File: src/rtl/alu_issue_ctrl.sv
// rtl/alu_issue_ctrl.sv - two-requester round-robin issue controller for a shared ALU
module alu_issue_ctrl #(
    parameter logic [31:0] IDLE_INSTR = 32'hF000_0000
) (
    input  logic        clk,
    input  logic        rst,

    input  logic        req0_valid,
    output logic        req0_ready,
    input  logic [31:0] req0_instr,
    input  logic [31:0] req0_r1,
    input  logic [31:0] req0_r2,

    input  logic        req1_valid,
    output logic        req1_ready,
    input  logic [31:0] req1_instr,
    input  logic [31:0] req1_r1,
    input  logic [31:0] req1_r2,

    output logic [31:0] alu_R1,
    output logic [31:0] alu_R2,
    output logic [31:0] alu_instr,
    input  logic [32:0] alu_out,
    input  logic [3:0]  alu_flg,

    output logic        rsp_valid,
    input  logic        rsp_ready,
    output logic        rsp_id,
    output logic [32:0] rsp_data,
    output logic [3:0]  rsp_flg,

    output logic [15:0] ops_count
);

    localparam logic [1:0] S_IDLE    = 2'd0;
    localparam logic [1:0] S_ISSUE   = 2'd1;
    localparam logic [1:0] S_CAPTURE = 2'd2;
    localparam logic [1:0] S_RESP    = 2'd3;

    logic [1:0] state;
    logic       last_grant;
    logic       grant_id;
    logic       grant0;
    logic       grant1;

    // Round-robin pick in IDLE: on a tie the requester not granted last wins.
    // Readies are held low while reset is asserted even though state is IDLE.
    always_comb begin
        grant0 = 1'b0;
        grant1 = 1'b0;
        if (state == S_IDLE && !rst) begin
            grant0 = req0_valid && (!req1_valid || last_grant);
            grant1 = req1_valid && (!req0_valid || !last_grant);
        end
    end

    assign req0_ready = grant0;
    assign req1_ready = grant1;
    assign rsp_valid  = (state == S_RESP);

    // Issue FSM: latch the winner, drive the ALU for one cycle, capture, then hold the response.
    always_ff @(posedge clk or posedge rst) begin
        if (rst) begin
            state      <= S_IDLE;
            last_grant <= 1'b1;
            grant_id   <= 1'b0;
            alu_R1     <= 32'd0;
            alu_R2     <= 32'd0;
            alu_instr  <= IDLE_INSTR;
            rsp_id     <= 1'b0;
            rsp_data   <= 33'd0;
            rsp_flg    <= 4'd0;
            ops_count  <= 16'd0;
        end else begin
            case (state)
                S_IDLE: begin
                    if (grant0 || grant1) begin
                        state      <= S_ISSUE;
                        alu_instr  <= grant1 ? req1_instr : req0_instr;
                        alu_R1     <= grant1 ? req1_r1 : req0_r1;
                        alu_R2     <= grant1 ? req1_r2 : req0_r2;
                        grant_id   <= grant1;
                        last_grant <= grant1;
                    end
                end
                S_ISSUE: begin
                    // The ALU registers its result at this edge; operands stay put.
                    state     <= S_CAPTURE;
                    alu_instr <= IDLE_INSTR;
                end
                S_CAPTURE: begin
                    state    <= S_RESP;
                    rsp_data <= alu_out;
                    rsp_flg  <= alu_flg;
                    rsp_id   <= grant_id;
                end
                S_RESP: begin
                    if (rsp_ready) begin
                        state     <= S_IDLE;
                        ops_count <= ops_count + 16'd1;
                    end
                end
                default: state <= S_IDLE;
            endcase
        end
    end

endmodule
File: config.mk
export PLATFORM = ihp-sg13g2
export DESIGN_NAME = alu_issue_ctrl
export DESIGN_NICKNAME = d
export VERILOG_FILES = /design/src/rtl/alu_issue_ctrl.sv
export SDC_FILE = /design/constraint.sdc
export NUM_CORES = 1
export LEC_CHECK = 0
export BUFFER_PORTS_ARGS = -buffer_cell sg13g2_buf_2
export CAP_MARGIN = 5
export CORE_ASPECT_RATIO = 1.25
export CORE_MARGIN = 22
export CORE_UTILIZATION = 43
export DETAILED_ROUTE_END_ITERATION = 10
export PLACE_DENSITY = 0.88
export SETUP_SLACK_MARGIN = 0.5
export SLEW_MARGIN = 10
export SYNTH_ARGS = -nofsm -noshare
export SYNTH_HDL_FRONTEND = slang
export SYNTH_SLANG_ARGS = --single-unit
File: constraint.sdc
create_clock -name clk -period 3.4 [get_ports clk]
set_input_delay 0.34 -clock clk [delete_from_list [all_inputs] [get_ports clk]]
set_output_delay 0.34 -clock clk [all_outputs]
set_load 0.01 [all_outputs]
Yosys cells after proc, flatten, opt, wreduce, memory -nomap -nowiden
Index checks and enable logic that the tools add are counted.
W data, S select, Z words.
{"block": "totals", "regBits": 154, "input_bits": 234, "out_inout_bits": 153, "wordCells": 42}
{"block": "op_classes", "addsub": 1, "n_eq_ne": 5, "mux": 10, "reduce_logical": 16}
{"operator": "$mux W32", "n": 4}
{"operator": "$pmux W32 S2", "n": 1}
{"operator": "$add A16 B1 Y16 const B", "n": 1}
{"operator": "$pmux W2 S4", "n": 1}
{"operator": "$reduce_and A2 Y1", "n": 4}
{"operator": "$eq A2 B2 Y1 const B", "n": 2}
{"operator": "$logic_not A1 Y1", "n": 4}
{"operator": "$mux W2", "n": 2}
{"operator": "$ne A2 B1 Y1 const B", "n": 2}
{"operator": "$logic_and A1 B1 Y1", "n": 3}
{"operator": "$logic_or A1 B1 Y1", "n": 3}
{"operator": "$eq A2 B1 Y1 const B", "n": 1}
{"operator": "$logic_not A2 Y1", "n": 1}
{"operator": "$mux W1", "n": 2}
{"operator": "$reduce_bool A2 Y1", "n": 1}

Logic depth before layout (Yosys ltp)
Gate-level depths: netlist (run 1).
{"block": "logic_depth", "ltp_word": 7, "depth_mapped": 8, "mapped_depth_nobuf": 5}

Worst setup path after synthesis (run 1)
Ideal clock, no wire load.
{"block": "synth_path", "kind": "input to register", "start": "in rst", "end": "reg alu_instr[0]", "setup_ps": 119, "arrival_ps": 3453, "required_ps": 3281, "slack_ps": -172, "stages": 6, "n_path_buf": 2, "cell_sequence": "inv_1 -> a21oi_2 -> or2_1 -> buf_8 -> buf_8 -> a21o_1"}
{"block": "synth_via", "elab_chain_len": 6, "elab_cells_between_ends": 10, "cone_classes": "1 x eq/ne; 5 x mux; 4 x reduce/logical"}
{"element": "start: declaration", "line": "6", "rtl": "input logic rst,"}
{"element": "$logic_not A1 Y1 (no source line) *"}
{"element": "$logic_and A1 B1 Y1 *", "line": "51", "rtl": "if (state == S_IDLE && !rst) begin"}
{"element": "$mux W1", "line": "51"}
{"element": "$mux W32 / $logic_or A1 B1 Y1 (equally long branches)", "line": "79, 77"}
{"element": "$mux W32 / $ne A2 B1 Y1 (equally long branches)"}
{"element": "$pmux W32 S2 / $reduce_and A2 Y1 (equally long branches)"}
{"element": "end signal: assignment", "line": "79", "rtl": "alu_instr <= grant1 ? req1_instr : req0_instr;"}
{"element": "end: declaration", "line": "22", "rtl": "output logic [31:0] alu_instr,"}
Every way passes the cells marked *; elsewhere a longest branch is shown, timed or not. The select of a mux whose other input is x is not followed.
A chain may end at the register's enable or synchronous reset.

Final worst setup path (run 1)
{"block": "layout_path", "start": "reg state[0]", "end": "out req0_ready"}
{"block": "layout_via", "elab_chain_len": 3}
{"element": "start: declaration", "line": "40", "rtl": "logic [1:0] state;"}
{"element": "start signal: assignment", "line": "64", "rtl": "state <= S_IDLE;"}
{"element": "start signal: assignment", "line": "78", "rtl": "state <= S_ISSUE;"}
{"element": "start signal: assignment", "line": "88", "rtl": "state <= S_CAPTURE;"}
{"element": "$logic_not A2 Y1", "line": "51"}
{"element": "$logic_and A1 B1 Y1", "line": "51"}
{"element": "$mux W1", "line": "51"}
{"element": "end: declaration", "line": "9", "rtl": "output logic req0_ready,"}
Every way passes these cells.

==> metrics.csv, run 1 <==
stage;metric;value;unit
run_status;outcome;finished, violations left;
run_status;failing checks;fanout limit;
cts;cts repair resizes;0;
synthesis;Seq cells post-synth;154;
synthesis;count leader, synth;dfrbpq_1;
synthesis;Netlist cell types;31;
place;pre-CTS setup slack;1.613;ns
floorplan;Cell Rows;50;
synthesis;top post-synthesis cells by count;154 x dfrbpq_1, 79 x o21ai_1, 70 x inv_1;
timing;endpoints failing setup;0;
setup_path;Crit path max-delay family;simple AND/OR/NAND/NOR gates;
place;DP Area;16170;um2
setup_path;Setup Crit Path Kind;reg2out;
synthesis;share of the synthesized area in the top cell type;59.28;%
drt;Residual DRC;0;
cts;cts bufs inserted;49;
setup_path;CP peak stage delay;0.33;ns
timing;min setup slack post-route;1.599;ns
synthesis;dominant cell type by area after synthesis;dfrbpq_1;
drt;Metal4 WL post-DR;1.330;mm
setup_path;slack of the worst reg-to-reg path;1.78;ns
timing;clock skew;0.004702;ns
cts;CTS max path bufs;3;
hold_path;Worst Hold Class;in2reg;
floorplan;Chip Width;197.9;um
synthesis;Mean Syn Cell Area;19.67;um2
timing;RSZ-0062 raised after global routing;no;
drt;Metal3 wire length;15.01;mm
floorplan;num ports;387;
timing;max-fanout violation count;1;
drt;number of routed nets with antenna violations;0;
pwr;VDD IR-drop max;4662;uV
floorplan;die area;46770;um2
setup_path;CP cell instances;nor3_2 > nand3_1 > inv_4 > buf_1 > buf_2;
synthesis;Seq/Total Area, Yosys;59.28;%
drt;Iter 0 DRT Violations;376;
cts;postcts setup bufs;0;
grt;GRT Total Usage;10.27;%
hold_path;Min-Delay Endpoint;alu_R1[27];
pwr;NetSw;0.001831;W
drt;drt wl/cell;32.75;um
drt;Max Used Layer;Metal4;
timing;fin. max-slew vios;0;
floorplan;Die Height;236.4;um
place;DPL Wire Length;30.93;mm
grt;pin count of the biggest net entering global routing;17;
synthesis;Syn Inst Count;647;
timing;Worst Tran Pin Value;0.5035;ns
setup_path;crit path buf inv count;3;
timing;Worst slew margin;79.92;%
final_layout;Diodes inserted;0;
final_layout;P&R area growth vs syn;39.09;%
job;max-cap violation count;0;
drt;Metal2 wire length;20.57;mm
synthesis;Mapped Area;12730;um2
place;Placer Congestion;0.6188;
cts;CTS H-tree lvls;5;
final_layout;post-route cell area;17700;um2
timing;Final Cycle Share;52.98;%
cts;root buf cell;buf_8;
final_layout;Fill cells;1403;
pwr;cell-internal power;0.005841;W
drt;vias post-DR;6692;
cts;clk sinks;154;
setup_path;critical path arrival;1.46;ns
synthesis;most area-consuming cells after synthesis;dfrbpq_1 59%, mux2_1 6.3%, o21ai_1 5.6%, a22oi_1 5.4%, a21oi_1 3.6%;
setup_path;Critical Path Source Type;flip-flop;
pwr;combinational cell fraction of total power;24.1;%
final_layout;nets;1357;
setup_path;CP Capture Type;primary output;
timing;hold slack;0.1504;ns
drt;DRT Pass-1 Iters;4;
grt;wire length of the first global-routing pass;52.96;mm
pwr;pwr dens;433.4;nW/um2
floorplan;Tapcells;0;
pwr;Tot Pwr;0.007672;W
cts;CTS Hold Bufs;0;
setup_path;CP max-delay cell;nand3_1;
cts;clock tree from TritonCTS;done;
floorplan;CORE AREA;29030;um2
drt;routed vias/inst;5.938;
grt;initial antenna violation count;0;
synthesis;Synth Flop Type;dfrbpq_1;
place;Port Buf Inserts;386;
cts;clk slew on worst S/H paths;0.03;ns
synthesis;post-synth net total;881;
setup_path;worst-path maximum fanout;8;
cts;Clock Latency Late Sink;0.37;ns
hold_path;Worst Hold Launch;req1_r1[27];
setup_path;FF-to-FF path depth;7;
drt;Total Wirelength;36.91;mm
timing;endpoints failing hold;0;
synthesis;YS warnings;1;
pwr;sw frac;23.86;%
setup_path;Reg2Reg Launch Point;state[0];
final_layout;share of cells above drive strength 1;39.49;%
grt;grt total ovfl;0;
timing;min cycle time layout;1.801;ns
floorplan;initial core utilization;43.84;%
setup_path;Critical R2R Capture;alu_R1[4];
grt;vias in the first global route;6839;
setup_path;CP required;3.06;ns
timing;Fmax achieved;0.5552;GHz
hold_path;hold path depth;3;
timing;final setup TNS;0;ns
pwr;Clk pwr share;26.2;%
pwr;leak pwr;865.4;nW
pwr;share of power burned in registers;49.8;%
## layout make-up
type | count | area (um2) | share of cell area [%]
Clock buffer | 49 | 1504 | 8.496
Clock inverter | 6 | 32.66 | 0.1845
Inverter | 72 | 401.0 | 2.265
Multi-Input combinational cell | 371 | 4073 | 23.01
Sequential cell | 154 | 7544 | 42.62
Timing Repair Buffer | 475 | 4148 | 23.43
## cells in the final DEF (no fill, tap or decap), drive strengths merged
cell type  synthesis  final
or2                2      2
nand4              4      4
nor3               2      2
xnor2             10     10
mux2              44     44
nor2               4      4
nand2b             2      2
a21o              28     28
a22oi             63     63
o21ai             79     79
xor2               6      6
nor2b              3      3
buf               50    524
a21oi             52     52
dfrbpq           154    154
inv               72     78
and2               1      1
nand3             36     36
nand2             30     30
and3               1      1
nor4               4      4
## power by group through the flow
stage,Clock (W),Sequential (W),Combinational [W]
6_report,0.00201,0.00382,0.00185
5_1_grt,0.00211,0.00388,0.00199
4_1_cts,0.00202,0.00382,0.00185
3_5_place_dp,0,0.00383,0.00184
3_3_place_gp,0,0.00381,0.00179
2_1_floorplan,0,0.00393,0.000835
## how the worst max path moves through the flow
stage / endpoint / cells after the start / from
final: req0_ready / 5 / state[0]
after global routing: req0_ready / 5 / state[0]
after CTS: req0_ready / 5 / state[0]
after detailed placement: alu_R1[4] / 8 / rst
after global placement: alu_R1[10] / 9 / rst
after floorplan: alu_instr[0] / 6 / rst
## worst min-delay path, delay by kind of cell
| family | cells | cell delay (ns) |
|---|---|---|
| buf+inv | 2 | 0.09 |
| compound gates | 1 | 0.05 |
## logic make-up (layout without fill, tap and decap cells)
kind of cell / count (synthesis) / after routing / synth area share (%)
flops: 154 / 154 / 59.28
buf+inv: 122 / 602 / 8.726
mux: 44 / 44 / 6.273
xor+xnor: 16 / 16 / 1.825
simple gates: 89 / 89 / 6.345
compound gates: 222 / 222 / 17.55
## through the flow
stage	utilization [%]	cells
detailed placement	55.69	1072
global route	60.98	1127
CTS	60.98	1127
finish	60.98	1127
floorplan	-	647
global placement	55.69	1072
## flip-flops by register name, indices dropped and copies added, names as in the netlist
register	flops
rsp_data	33
rsp_flg	4
last_grant	1
grant_id	1
alu_instr	32
state	2
rsp_id	1
alu_R1	32
ops_count	16
alu_R2	32
## layer usage
metal | vias to the layer above | GRT usage (%)
Metal1 | 3340 | -
Metal2 | 3161 | 27.71
Metal3 | 191 | 14.64
Metal4 | 0 | 0.3262
Metal5 | - | 0
Power figures use the tool's default switching activity.
==> run 2: changes to the inputs <==
Clock period 3.4 ns to 1.55 ns, I/O delays scaled along.
==> run 2 against run 1 <==
  * The flow still finishes with violations (fanout limit)
  * Total power increased by 140%
  * Worst hold slack got worse by 0.12 ns
  * Utilization increased by 16 points
  * Clock skew about the same
  * Largest cell class is now non-clock buffers
==> metrics.csv, run 2 (same netlist as run 1, synthesis figures left out) <==
stage;metric;value;unit;change
floorplan;num ports;387;;unchanged
floorplan;die area;46770;um2;unchanged
timing;Worst Tran Pin Value;0.2615;ns;was 0.5035 ns
floorplan;Cell Rows;50;;unchanged
final_layout;share of cells above drive strength 1;42.25;%;was 39.49%
timing;RSZ-0062 raised after global routing;yes;;was no
timing;Final Cycle Share;81.86;%;
grt;initial antenna violation count;0;;unchanged
hold_path;Worst Hold Class;in2reg;;unchanged
floorplan;Tapcells;0;;unchanged
run_status;failing checks;fanout limit;;unchanged
pwr;leak pwr;696.9;nW;was 865.4 nW
job;max-cap violation count;0;;unchanged
cts;cts bufs inserted;49;;unchanged
setup_path;worst-path maximum fanout;8;;unchanged
cts;clock tree from TritonCTS;done;;unchanged
hold_path;Worst Hold Launch;req1_instr[31];;was req1_r1[27]
drt;vias post-DR;8652;;was 6692
grt;wire length of the first global-routing pass;69.28;mm;was 52.96 mm
timing;clock skew;0.004535;ns;was 0.004702 ns
final_layout;max reg flops;33;;unchanged
grt;vias in the first global route;8267;;was 6839
final_layout;P&R area growth vs syn;76.59;%;was 39.09%
setup_path;Critical Path Source Type;flip-flop;;unchanged
cts;CTS max path bufs;3;;unchanged
grt;grt total ovfl;0;;unchanged
cts;Clock Latency Late Sink;0.37;ns;about the same
floorplan;Chip Width;197.9;um;unchanged
timing;endpoints failing setup;0;;unchanged
drt;number of routed nets with antenna violations;0;;unchanged
timing;fin. max-slew vios;0;;unchanged
timing;Fmax achieved;0.7881;GHz;
drt;drt wl/cell;38.93;um;was 32.75 um
final_layout;nets;1584;;was 1357
setup_path;CP Capture Type;flip-flop;;was primary output
setup_path;slack of the worst reg-to-reg path;0.28;ns;was 1.78 ns
run_status;outcome;finished, violations left;;unchanged
setup_path;worst setup path start;state[1];;was state[0]
cts;clk sinks;154;;unchanged
timing;max-fanout violation count;1;;unchanged
drt;Total Wirelength;52.72;mm;was 36.91 mm
setup_path;Setup Crit Path Kind;reg2reg;;was reg2out
grt;GRT Total Usage;13.59;%;was 10.27%
floorplan;initial core utilization;43.84;%;unchanged
final_layout;Diodes inserted;0;;unchanged
place;DPL Wire Length;31.27;mm;was 30.93 mm
timing;Worst slew margin;89.57;%;was 79.92%
setup_path;Reg2Reg Launch Point;state[1];;was state[0]
final_layout;Largest Register;rsp_data;;unchanged
floorplan;CORE AREA;29030;um2;unchanged
drt;Residual DRC;0;;unchanged
floorplan;Die Height;236.4;um;unchanged
cts;CTS H-tree lvls;5;;unchanged
place;Placer Congestion;0.6117;;was 0.6188
timing;endpoints failing hold;0;;unchanged
pwr;Tot Pwr;0.01844;W;was 0.007672 W
place;Port Buf Inserts;386;;unchanged
final_layout;leading cell types in the layout, fill and taps excluded;406 x buf_2, 163 x dlygate4sd3_1, 151 x dfrbpq_1;;was 386 x buf_2, 154 x dfrbpq_1, 89 x buf_1
grt;pin count of the biggest net entering global routing;17;;unchanged
drt;routed vias/inst;6.390;;was 5.938
pwr;pwr dens;820.3;nW/um2;was 433.4 nW/um2
drt;Iter 0 DRT Violations;845;;was 376
pwr;VDD IR-drop max;8767;uV;was 4662 uV
drt;DRT Pass-1 Iters;5;;was 4
cts;root buf cell;buf_8;;unchanged
setup_path;critical path arrival;1.49;ns;was 1.46 ns
setup_path;CP required;1.77;ns;was 3.06 ns
timing;final setup TNS;0;ns;unchanged
final_layout;most common cell after layout, fill and taps aside;buf_2;;unchanged
cts;clk slew on worst S/H paths;0.03;ns;about the same
timing;min cycle time layout;1.269;ns;
-- run 2: changes by cell type in the layout (fill, tap and decap cells not counted), moves of 16 or more --
| cell | before | now |
|---|---|---|
| buf_16 | 16 | 38 |
| a21oi_2 | 1 | 33 |
| buf_1 | 89 | 73 |
| a21oi_1 | 51 | 19 |
| buf_2 | 386 | 406 |
| dlygate4sd3_1 | 0 | 163 |
| buf_8 | 33 | 58 |
-- run 2: final timing paths --
kind	endpoint	depth (start not counted)
min	alu_instr[31]	3
min in group asynchronous	last_grant	2
max	alu_R1[26]	10
max reg2reg	alu_R1[26]	10
min reg2reg	ops_count[15]	1
max in group asynchronous	alu_R1[1]	5
-- run 2: area by class of cell --
cell class              count  area (um2)
inverters                  72       435.5
repair buffers            702        8651
clock buffers              49        1504
multi-input cells         371        4304
flip-flops and latches    154        7550
clock inverters             6       32.66
fillers                   988        6554
-- run 2: report_power, final --
group          switching (W)  internal [W]  total, W
sequential          0.000788       0.00776   0.00855
clock                0.00143       0.00307   0.00450
combinational        0.00256       0.00283   0.00539
-- run 2: layer usage --
layer   GRT usage [%]  wire, um  part of all wire [%]  up-vias
Metal3          17.05     18860                    36      681
Metal5              0         2                0.0038        -
Metal1              -         -                     -     3806
Metal2          36.79     27510                    52     4163
Metal4          3.367      6341                    12        2
-- run 2: timing repair --
action	4_1_cts	5_1_grt
endpoints found under the setup margin	146	139
hold buffers	162	1
pin swaps	12	35
resized for setup	114	91
setup buffers	21	30
endpoints found under the hold margin	104	1
-- run 2: critical path: stages (launching register included) --
cell and delay, ns:
dfrbpq_2 0.19, nor3_2 0.12, buf_1 0.09, nand3_1 0.11
buf_8 0.12, inv_8 0.03, buf_2 0.09, buf_16 0.08
buf_16 0.07, a21oi_1 0.08, a22oi_1 0.13
-- run 2: per-stage QoR --
| step | hold WS [ns] | instance area [um2] | utilization [%] | std cells | setup WS [ns] |
|---|---|---|---|---|---|
| 6_report | 0.03148 | 22480 | 77.43 | 1354 | 0.2811 |
| 5_1_grt | 0.007948 | 22480 | 77.43 | 1354 | 0.1875 |
| 4_1_cts | 0.006734 | 21480 | 73.98 | 1323 | 0.2901 |
| 3_5_place_dp | 0.2857 | 16360 | 56.36 | 1085 | 0.1370 |
| 3_3_place_gp | 0.2699 | 16360 | 56.36 | 1085 | 0.1948 |
| 2_1_floorplan | 0.2271 | 12760 | - | 647 | 0.5317 |
